`src/rtl/dmem_bus_arbiter_pkg.sv`:
```
// rtl/dmem_bus_arbiter_pkg.sv - shared types and defaults for the data-memory bus arbiter
package dmem_bus_arbiter_pkg;

  localparam int DATA_W_DEF = 16;
  localparam int ADDR_W_DEF = 16;
  localparam int CNT_W      = 16;
  localparam int WAIT_W     = 8;

  typedef enum logic {
    ST_IDLE  = 1'b0,
    ST_STALL = 1'b1
  } arb_state_t;

  // Saturating increment used for the forced-stall counter.
  function automatic logic [CNT_W-1:0] sat_inc(input logic [CNT_W-1:0] v);
    return (v == {CNT_W{1'b1}}) ? v : v + {{(CNT_W-1){1'b0}}, 1'b1};
  endfunction

endpackage

```
`src/rtl/dmem_bus_arbiter.sv`:
```
// rtl/dmem_bus_arbiter.sv - CPU-priority arbiter for the data-memory port with forced debug stalls
module dmem_bus_arbiter
  import dmem_bus_arbiter_pkg::*;
#(
  parameter int DATA_W   = DATA_W_DEF,
  parameter int ADDR_W   = ADDR_W_DEF,
  parameter int MAX_WAIT = 4
) (
  input  logic              clock,
  input  logic              reset_n,
  input  logic [ADDR_W-1:0] cpu_draddr,
  input  logic [DATA_W-1:0] cpu_dwdata,
  input  logic              cpu_dwrite,
  input  logic              cpu_dread,
  output logic [DATA_W-1:0] cpu_drdata,
  output logic              cpu_stall,
  input  logic              dbg_req,
  input  logic              dbg_we,
  input  logic [ADDR_W-1:0] dbg_addr,
  input  logic [DATA_W-1:0] dbg_wdata,
  output logic              dbg_gnt,
  output logic [DATA_W-1:0] dbg_rdata,
  output logic              dbg_rvalid,
  output logic [ADDR_W-1:0] mem_addr,
  output logic [DATA_W-1:0] mem_wdata,
  output logic              mem_write,
  output logic              mem_read,
  input  logic [DATA_W-1:0] mem_rdata,
  output logic [CNT_W-1:0]  stall_count
);

  localparam logic [WAIT_W-1:0] WAIT_LAST = WAIT_W'(MAX_WAIT - 1);

  arb_state_t        state, state_nxt;
  logic [WAIT_W-1:0] wait_cnt, wait_cnt_nxt;
  logic              cpu_acc;
  logic              in_stall;

  assign cpu_acc    = cpu_dread | cpu_dwrite;
  assign in_stall   = (state == ST_STALL);
  assign cpu_stall  = in_stall;
  assign cpu_drdata = mem_rdata;

  // Grant is gated by reset so a reset landing mid-stall cannot complete a debug access.
  always_comb begin
    state_nxt    = ST_IDLE;
    wait_cnt_nxt = '0;
    dbg_gnt      = 1'b0;
    case (state)
      ST_IDLE: begin
        dbg_gnt = reset_n & dbg_req & ~cpu_acc;
        if (dbg_req && !dbg_gnt) begin
          wait_cnt_nxt = wait_cnt + {{(WAIT_W-1){1'b0}}, 1'b1};
          if (wait_cnt == WAIT_LAST) begin
            state_nxt = ST_STALL;
          end
        end
      end
      ST_STALL: begin
        dbg_gnt = reset_n & dbg_req;
      end
      default: begin
        state_nxt = ST_IDLE;
      end
    endcase
  end

  // Zero-latency port mux; in the stall cycle the CPU strobes never reach memory.
  always_comb begin
    mem_addr  = cpu_draddr;
    mem_wdata = cpu_dwdata;
    mem_write = cpu_dwrite;
    mem_read  = cpu_dread;
    if (dbg_gnt) begin
      mem_addr  = dbg_addr;
      mem_wdata = dbg_wdata;
      mem_write = dbg_we;
      mem_read  = ~dbg_we;
    end else if (in_stall) begin
      mem_write = 1'b0;
      mem_read  = 1'b0;
    end
  end

  always_ff @(posedge clock or negedge reset_n) begin
    if (!reset_n) begin
      state       <= ST_IDLE;
      wait_cnt    <= '0;
      dbg_rvalid  <= 1'b0;
      dbg_rdata   <= '0;
      stall_count <= '0;
    end else begin
      state      <= state_nxt;
      wait_cnt   <= wait_cnt_nxt;
      dbg_rvalid <= dbg_gnt & ~dbg_we;
      if (dbg_gnt && !dbg_we) begin
        dbg_rdata <= mem_rdata;
      end
      if (in_stall) begin
        stall_count <= sat_inc(stall_count);
      end
    end
  end

endmodule

```
`config.mk`:
```
export PLATFORM = asap7
export DESIGN_NAME = dmem_bus_arbiter
export DESIGN_NICKNAME = d
export VERILOG_FILES = /design/src/rtl/dmem_bus_arbiter_pkg.sv /design/src/rtl/dmem_bus_arbiter.sv
export SDC_FILE = /design/constraint.sdc
export NUM_CORES = 1
export LEC_CHECK = 0
export BUFFER_PORTS_ARGS = -buffer_cell BUFx2_ASAP7_75t_R
export CAP_MARGIN = 25
export CORE_MARGIN = 1
export CORE_UTILIZATION = 35
export CORNER = TC
export CTS_CLUSTER_DIAMETER = 10
export DETAILED_ROUTE_END_ITERATION = 12
export PLACE_DENSITY = 0.66
export SLEW_MARGIN = 0
export SYNTH_ARGS = -nofsm -noshare
export SYNTH_HDL_FRONTEND = slang
export SYNTH_SLANG_ARGS = --single-unit
```
`constraint.sdc`:
```
# times in ps, capacitances in fF
create_clock -name clock -period 550 [get_ports clock]
set_clock_uncertainty 15 [all_clocks]
set_input_delay 82.5 -clock clock [delete_from_list [all_inputs] [get_ports clock]]
set_output_delay 82.5 -clock clock [all_outputs]
set_load 5 [all_outputs]
```
======== Word-level counts from Yosys, hierarchy flattened ========
Index checks and enable logic that the tools add are counted.
W data, S select, Z words.
cells by class
  bitwise operators ....................... 8
  add/subtract/negate cells ............... 2
  equal/unequal tests ..................... 2
  reductions and logical operators ........ 5
  mux-type cells .......................... 12
operator list
  operator                 count
  $mux W16                 2
  $add A16 B1 Y16 const B  1
  $eq A16 B16 Y1 const B   1
  $mux W8                  2
  $add A8 B1 Y8 const B    1
  $eq A8 B2 Y1 const B     1
  $mux W1                  7
  $not A1 Y1               4
  $and A1 B1 Y1            3
  $logic_and A1 B1 Y1      2
  $logic_not A1 Y1         2
  $pmux W1 S2              1
  $reduce_and A2 Y1        1
  $or A1 B1 Y1             1
storage, ports and cells
  logic and storage cells ................. 34
  bits of input ports ..................... 86
  register bits after elaboration ......... 42

======== Longest topological paths before layout ========
Gate-level depths: netlist of the first run.
  depth in word-level cells ............... 7
  mapped depth ............................ 7
  mapped depth without buffers ............ 4

======== Worst setup path after synthesis of the first run ========
OpenSTA, ideal clock, no wires.
  kind .................................... input-to-output
  start ................................... input port cpu_dwrite
  end ..................................... output port mem_read
  slack ................................... 215.9 ps
  arrival ................................. 236.6 ps
  cell stages on the path ................. 5
  data required time ...................... 452.5 ps
  cell sequence ........................... OAI21x1 -> AND3x1 -> BUFx2 -> BUFx2 -> AO21x1
on the way
  word-level cells in the longest chain between the ends .. 5
ends and longest elaborated chain
  item                line                    text
  start: declaration  dmem_bus_arbiter.sv:13  input logic cpu_dwrite,
  $or A1 B1 Y1        dmem_bus_arbiter.sv:39  assign cpu_acc = cpu_dread | cpu_dwrite;
  $not A1 Y1          dmem_bus_arbiter.sv:51  dbg_gnt = reset_n & dbg_req & ~cpu_acc;
  $and A1 B1 Y1       dmem_bus_arbiter.sv:51
  $pmux W1 S2         dmem_bus_arbiter.sv:49  case (state)
  $mux W1             dmem_bus_arbiter.sv:74  if (dbg_gnt) begin
  end: declaration    dmem_bus_arbiter.sv:27  output logic mem_read,
Every way passes these cells.

======== Worst setup path after layout of the first run ========
  start ................................... input port reset_n
  end ..................................... output port mem_addr[15]
on the way
  word-level cells in the longest chain between the ends .. 4
ends and longest elaborated chain
  item                line                                            text
  start: declaration  dmem_bus_arbiter.sv:10                          input logic reset_n,
  $and A1 B1 Y1 *     dmem_bus_arbiter.sv:51, dmem_bus_arbiter.sv:60
  $and A1 B1 Y1       dmem_bus_arbiter.sv:51
  $pmux W1 S2 *       dmem_bus_arbiter.sv:49
  $mux W16 *          dmem_bus_arbiter.sv:74
  end: declaration    dmem_bus_arbiter.sv:24                          output logic [ADDR_W-1:0] mem_addr,
Every way passes the cells marked *; elsewhere a longest branch is shown, timed or not.

==> results.md, run 1 <==
- Status: complete, no violations
- H-tree Lvls: 2
- Sw frac: 0.4177
- Gpl congestion: about 0.53
- Logic pwr share: 0.422
- CP required: approximately 450 ps
- Seq pwr share: 0.374
- Highest Clock Rate: 2174 MHz
- Slowest CP cell: NAND2x1
- DR WL/cell: 1.758 um
- Longest Clk Path Bufs: 2
- Crit-path leading delay family: simple AND/OR/NAND/NOR gates
- Grt ovf: 0
- CTS root buf: BUFx2
- Synthesis Warnings: 1
- Arr. time, crit path: 363 ps
- Worst-path clk slew: 41 ps
- First-pass GRT wire length: 1493 um
- CP Launch Type: primary input
- Area of the multi-input gates: approximately 17 um^2
- Share of the synthesized area in the top cell type: 0.4356
- Die Y: 12.22 um
- Cell chain of the critical path: BUFx2, AND2x2, NAND2x1, AO21x1, BUFx2
- DR pass1 iterations: 3
- CTS Hold Buffers Added: 0
- Seq cells post-synth: 42
- Starting Density: 0.3604
- Antenna-violating nets left: 0
- Clk sinks: 42
- Slew @ Worst Pin: 216.7 ps
- Post-CTS resize count: 0
- Synth cell types: 29
- Vias in the first global route: 3,225
- Ratio of cells with drive above 1 in the final layout: 0.4274
- Power Dens Cells: 4702 mW/mm^2
- Number of port buffers: 170
- DRC violations left: 0
- Final setup TNS: 0 ps
- P_sw: 0.0001013 W
- Die W: around 12 um
- Register area share after synthesis: 0.4356
- Estimated wirelength of the detail-placed design: 798.7 um
- Final Hold Violating Endpoints: 0
- Clock Power Share: 0.203
- Vias/cell: roughly 6
- Ports: roughly 170
- Post-Route WL: ~970 um
- P_leak: 37.33 nW
- Hold Path Class: in -> reg
- Mean Syn Cell Area: 0.1287 um^2
- Fin crit share: 0.8365
- Minimum clock period: 460.1 ps
- CP endpoint kind: output pin
- DR vias: 3,304
- Cts bufs inserted: 5
- Maxcap violations: 0
- Diode count: 0
- Largest stage delay, worst path: 126 ps
- Critical path type: in -> out
- Area Growth Syn to Fin: 41.05%
- Layout fillers: between 500 and 600
- Skew-Pair Late Insertion Delay: 56 ps
- Dominant cells by area after synthesis: DFFASRHQNx1 (44%), AO21x1 (12%), AND3x1 (9.3%)
- Core ar.: approximately 100 um^2
- Total GRT Usage: 0.07652
- Full die area: ~150 um^2
- Largest area contributor in the netlist: DFFASRHQNx1
- Fin. max-slew vios: 0
- Reg area: 15.92 um^2
- Detailed Route Iter0 Violations: 77
- Slew HR: 0.3228
- Cell Area, Synth: 36.55 um^2
- RSZ-0062 raised after global routing: no
- Buf/Inv on CP: 2
- Nets: 560
- CP dominant cell by count: BUFx2
- CP max FO: 35
- Largest net degree at the start of global routing: 44
- Final setup viols: 0
- Post-CTS setup buffers: 0
- # rows: 37
- Peak supply drop: 2.096 mV
- Fin util: 0.5083
- Cells after synthesis: between 200 and 300
- CTS tree: built
- Cell-internal power: 0.0001411 W
metal layers:
metal,global-route usage,vias up,routed length (um)
M2,0.1616,1674,322
M6,0,0,0
M1,-,1261,-
M5,0.04782,0,124
M7,0,-,0
M4,0.02406,127,90
M3,0.1451,242,428
power groups by stage:
stage | logic (W) | clock network (W) | registers (W)
global placement | 0.000103 | 0 | 0.0000930
global route | 0.000107 | 0.0000531 | 0.0000919
finish | 0.000102 | 0.0000493 | 0.0000907
floorplan | 0.0000690 | 0 | 0.0000919
CTS | 0.000103 | 0.0000505 | 0.0000909
detailed placement | 0.000103 | 0 | 0.0000934
final timing paths:
check	depth (start not counted)	startpoint	endpoint	slack, ps
worst max-delay path	5	reset_n	mem_addr[15]	90
worst min-delay path	2	mem_rdata[7]	dbg_rdata[7]	26
worst max register to register	6	cpu_stall	dbg_rdata[9]	215
worst min register to register	1	stall_count[15]	stall_count[15]	43
max in group asynchronous	2	reset_n	dbg_rdata[14]	437
min in group asynchronous	2	reset_n	stall_count[11]	38
sequential cells by signal, summed over array words and instances, names as in the netlist:
signal and count:
dbg_rvalid 1, cpu_stall 1, stall_count 16, wait_cnt 8, dbg_rdata 16
synthesized netlist by cell type:
library cell / count
AND2x2: 5
AND3x1: 39
AND4x1: 1
AND5x1: 1
AO21x1: 49
AO32x1: 1
AOI211x1: 1
AOI21x1: 5
BUFx2: 29
BUFx3: 1
BUFx6f: 1
DFFASRHQNx1: 42
INVx1: 38
NAND2x1: 7
NOR2x1: 19
NOR3x1: 1
OA21x2: 3
OAI21x1: 4
OR2x2: 3
OR2x4: 1
OR3x1: 11
OR3x2: 1
OR4x1: 7
OR4x2: 1
OR5x1: 2
TIEHIx1: 1
XNOR2x1: 2
XNOR2x2: 6
XOR2x2: 2
worst register-to-register path: stages (launching register included):
cell and delay, ps:
DFFASRHQNx1 100, OAI21x1 23, BUFx3 49, AND3x1 37, BUFx3 52, NOR2x1 34
AO21x1 26
per-stage QoR:
stage / power, W / worst slack (ps) / hold slack [ps] / cells / cell area (um^2)
floorplan: 0.0001609 / 215.9 / 41.67 / 325 / 38.35
global placement: 0.0001956 / 100.4 / 44.38 / 541 / 50.81
detailed placement: 0.0001962 / 93.31 / 45.97 / 541 / 50.81
CTS: 0.0002445 / 92.41 / 24.11 / 549 / 51.55
global route: 0.0002517 / 69.96 / 20.13 / 549 / 51.55
finish: 0.0002424 / 89.92 / 25.78 / 549 / 51.55
layout by cell type (no fill, tap or decap), drive strengths merged, types with 2 or more instances in the layout:
master	synthesis	final
AND2	5	5
AND3	39	39
AO21	49	49
AOI21	5	5
BUF	31	180
DFFASRHQN	42	42
INV	38	39
NAND2	7	7
NOR2	19	19
OA21	3	3
OAI21	4	4
OR2	4	4
OR3	12	12
OR4	8	8
OR5	2	2
TIEHI	1	42
XNOR2	8	8
XOR2	2	2
logic make-up after synthesis:
| family | share of synthesized area |
|---|---|
| other cells | 0.001197 |
| simple gates | 0.2465 |
| xor+xnor | 0.04467 |
| flops | 0.4356 |
| buf+inv | 0.1097 |
| compound gates | 0.1623 |
area by class of cell:
class | count | share of cell area
Multi-Input combinational cell | 172 | 0.3216
Sequential cell | 42 | 0.3088
Timing Repair Buffer | 173 | 0.2455
Tap cell | 74 | 0.04186
Tie cell | 42 | 0.03563
Inverter | 38 | 0.03224
Clock buffer | 7 | 0.01244
Clock inverter | 1 | 0.001980
Power figures use the tool's default switching activity.
==> run 2, diff against run 1 <==
clock period = 480 ps   (was 550 ps; I/O delays follow)
==> results.md, run 2 (synthesis results as in run 1) <==
- Arr. time, crit path: 324 ps (-39 ps)
- Post-Route WL: 958 um (-0.73%)
- Fin. max-slew vios: 0 (unchanged)
- CP required: 393 ps (-59 ps)
- Area Growth Syn to Fin: 41.09% (about the same)
- CP max FO: 33 (-5.7%)
- Antenna-violating nets left: 0 (unchanged)
- Gpl congestion: 0.5275 (about the same)
- Fin crit share: 0.8561
- Total chip power: 0.0002696 W (+11%)
- Fin util: 0.5085 (about the same)
- Post-CTS setup buffers: 0 (unchanged)
- Full die area: 149.3 um^2 (unchanged)
- CP endpoint kind: output pin
- Clk sinks: 42 (unchanged)
- Detailed Route Iter0 Violations: 134 (+74%)
- Die W: 12.22 um (unchanged)
- Cts bufs inserted: 5 (unchanged)
- # rows: 37 (unchanged)
- DR pass1 iterations: 3 (unchanged)
- Slew HR: 0.5867 (+0.2639)
- RSZ-0062 raised after global routing: no
- Nets: 562 (+0.36%)
- Ports: 171 (unchanged)
- Hold Path Class: in -> reg
- P_leak: 37.35 nW (about the same)
- Core ar.: 101.4 um^2 (unchanged)
- DR vias: 3,253 (-1.5%)
- Power Dens Cells: 5229 mW/mm^2 (+11%)
- Post-CTS resize count: 0 (unchanged)
- Clock Power Share: 0.177 (-0.026)
- Ratio of cells with drive above 1 in the final layout: 0.4298 (+0.002401)
- DR WL/cell: 1.739 um (-1.1%)
- Layout fillers: 586 (+1.2%)
- CTS Hold Buffers Added: 0 (unchanged)
- Longest Clk Path Bufs: 2 (unchanged)
- Wire length on M2: 319 um (-0.93%)
- Grt ovf: 0 (unchanged)
- Seq pwr share: 0.386 (+0.012)
- M4 routed WL: 90 um (unchanged)
- Status: complete, no violations
- Starting Density: 0.3604 (unchanged)
- Peak supply drop: 2.979 mV (+42%)
- Cell-internal power: 0.0001548 W (+9.7%)
- CTS root buf: BUFx2
- CP Launch Type: flip-flop
- Highest Clock Rate: 2433 MHz
- Fin worst setup slack: 69.05 ps (-20.87 ps)
- Final setup viols: 0 (unchanged)
- Final setup TNS: 0 ps (unchanged)
- Diode count: 0 (unchanged)
- Most frequent cells in the layout: BUFx2 (177), AO21x1 (49), DFFASRHQNx1 (42), TIEHIx1 (42), AND3x1 (39)
- First-pass GRT wire length: 1478 um (-1.0%)
- Largest net degree at the start of global routing: 44 (unchanged)
- Worst-path clk slew: 37 ps (-4 ps)
- WL M3: 420 um (-1.9%)
- Sw frac: 0.4258 (+0.008025)
- Regs by FF count: dbg_rdata (16), stall_count (16), wait_cnt (8)
- CTS tree: built
- Vias/cell: 5.904 (-1.9%)
- P_sw: 0.0001148 W (+13%)
- Vias in the first global route: 3,217 (-0.25%)
- Place WS: 135.7 ps (+42.35 ps)
- Skew-Pair Late Insertion Delay: 54 ps (-2 ps)
- Area of the multi-input gates: 16.58 um^2 (unchanged)
- DRC violations left: 0 (unchanged)
- Minimum clock period: 410.9 ps
- Final Hold Violating Endpoints: 0 (unchanged)
- Number of port buffers: 170 (unchanged)
- Slew @ Worst Pin: 132.3 ps (-84.46 ps)
- Reg area: 15.92 um^2 (unchanged)
- Total GRT Usage: 0.07485 (-0.001672)
- Most common cell after layout, fill and taps aside: BUFx2
- Worst Reg-to-Reg Cells: 4 (-2)
- Critical path type: reg -> out
- Maxcap violations: 0 (unchanged)
- H-tree Lvls: 2 (unchanged)
- Die Y: 12.22 um (unchanged)
- Logic pwr share: 0.437 (+0.015)
- Estimated wirelength of the detail-placed design: 775.9 um (-2.9%)
- Hold depth: 2 (unchanged)
## run 2: cell count changes in the layout (fill, tap and decap cells not counted)
| cell | delta |
|---|---|
| INVx3 | +1 |
| INVx5 | -1 |
| BUFx3 | +2 |
| BUFx2 | +1 |
| BUFx10 | -1 |
## run 2: worst paths after layout
path                                       from         endpoint  slack [ps]
worst max register to register        cpu_stall  stall_count[15]         156
max in group asynchronous               reset_n        cpu_stall         374
worst min register to register  stall_count[15]  stall_count[15]          43
worst max-delay path                  cpu_stall      mem_addr[8]          69
min in group asynchronous               reset_n  stall_count[11]          35
worst min-delay path               mem_rdata[9]     dbg_rdata[9]          18
## run 2: area by class of cell
class	count	share of cell area
Sequential cell	42	0.3087
Clock inverter	1	0.001414
Tie cell	42	0.03562
Multi-Input combinational cell	172	0.3215
Timing Repair Buffer	175	0.2488
Inverter	38	0.03223
Clock buffer	7	0.009895
Tap cell	74	0.04184
## run 2: critical path: stages, from the launching register on
cell and delay (ps):
DFFASRHQNx1 100, OAI21x1 33, BUFx3 48, AND3x1 31, AO21x1 22, BUFx2 28
## run 2: power groups by stage
stage | logic (W) | registers [W] | clock network (W)
5_1_grt | 0.000123 | 0.000105 | 0.0000519
2_1_floorplan | 0.0000790 | 0.000105 | 0
3_3_place_gp | 0.000118 | 0.000107 | 0
4_1_cts | 0.000119 | 0.000104 | 0.0000490
3_5_place_dp | 0.000118 | 0.000107 | 0
6_report | 0.000118 | 0.000104 | 0.0000477
## run 2: metal layers
metal / GRT usage / part of all wire
M7: 0 / 0
M6: 0 / 0
M5: 0.04975 / 0.13
M4: 0.02165 / 0.094
M3: 0.1380 / 0.44
M2: 0.1621 / 0.33
## run 2: stage by stage
| step | instance area [um^2] | cells | hold WS, ps |
|---|---|---|---|
| detailed placement | 50.99 | 543 | 45.24 |
| global route | 51.57 | 551 | 14.86 |
| global placement | 50.99 | 543 | 44.68 |
| finish | 51.57 | 551 | 18.37 |
| CTS | 51.57 | 551 | 17.13 |
| floorplan | 38.35 | 325 | 35.84 |
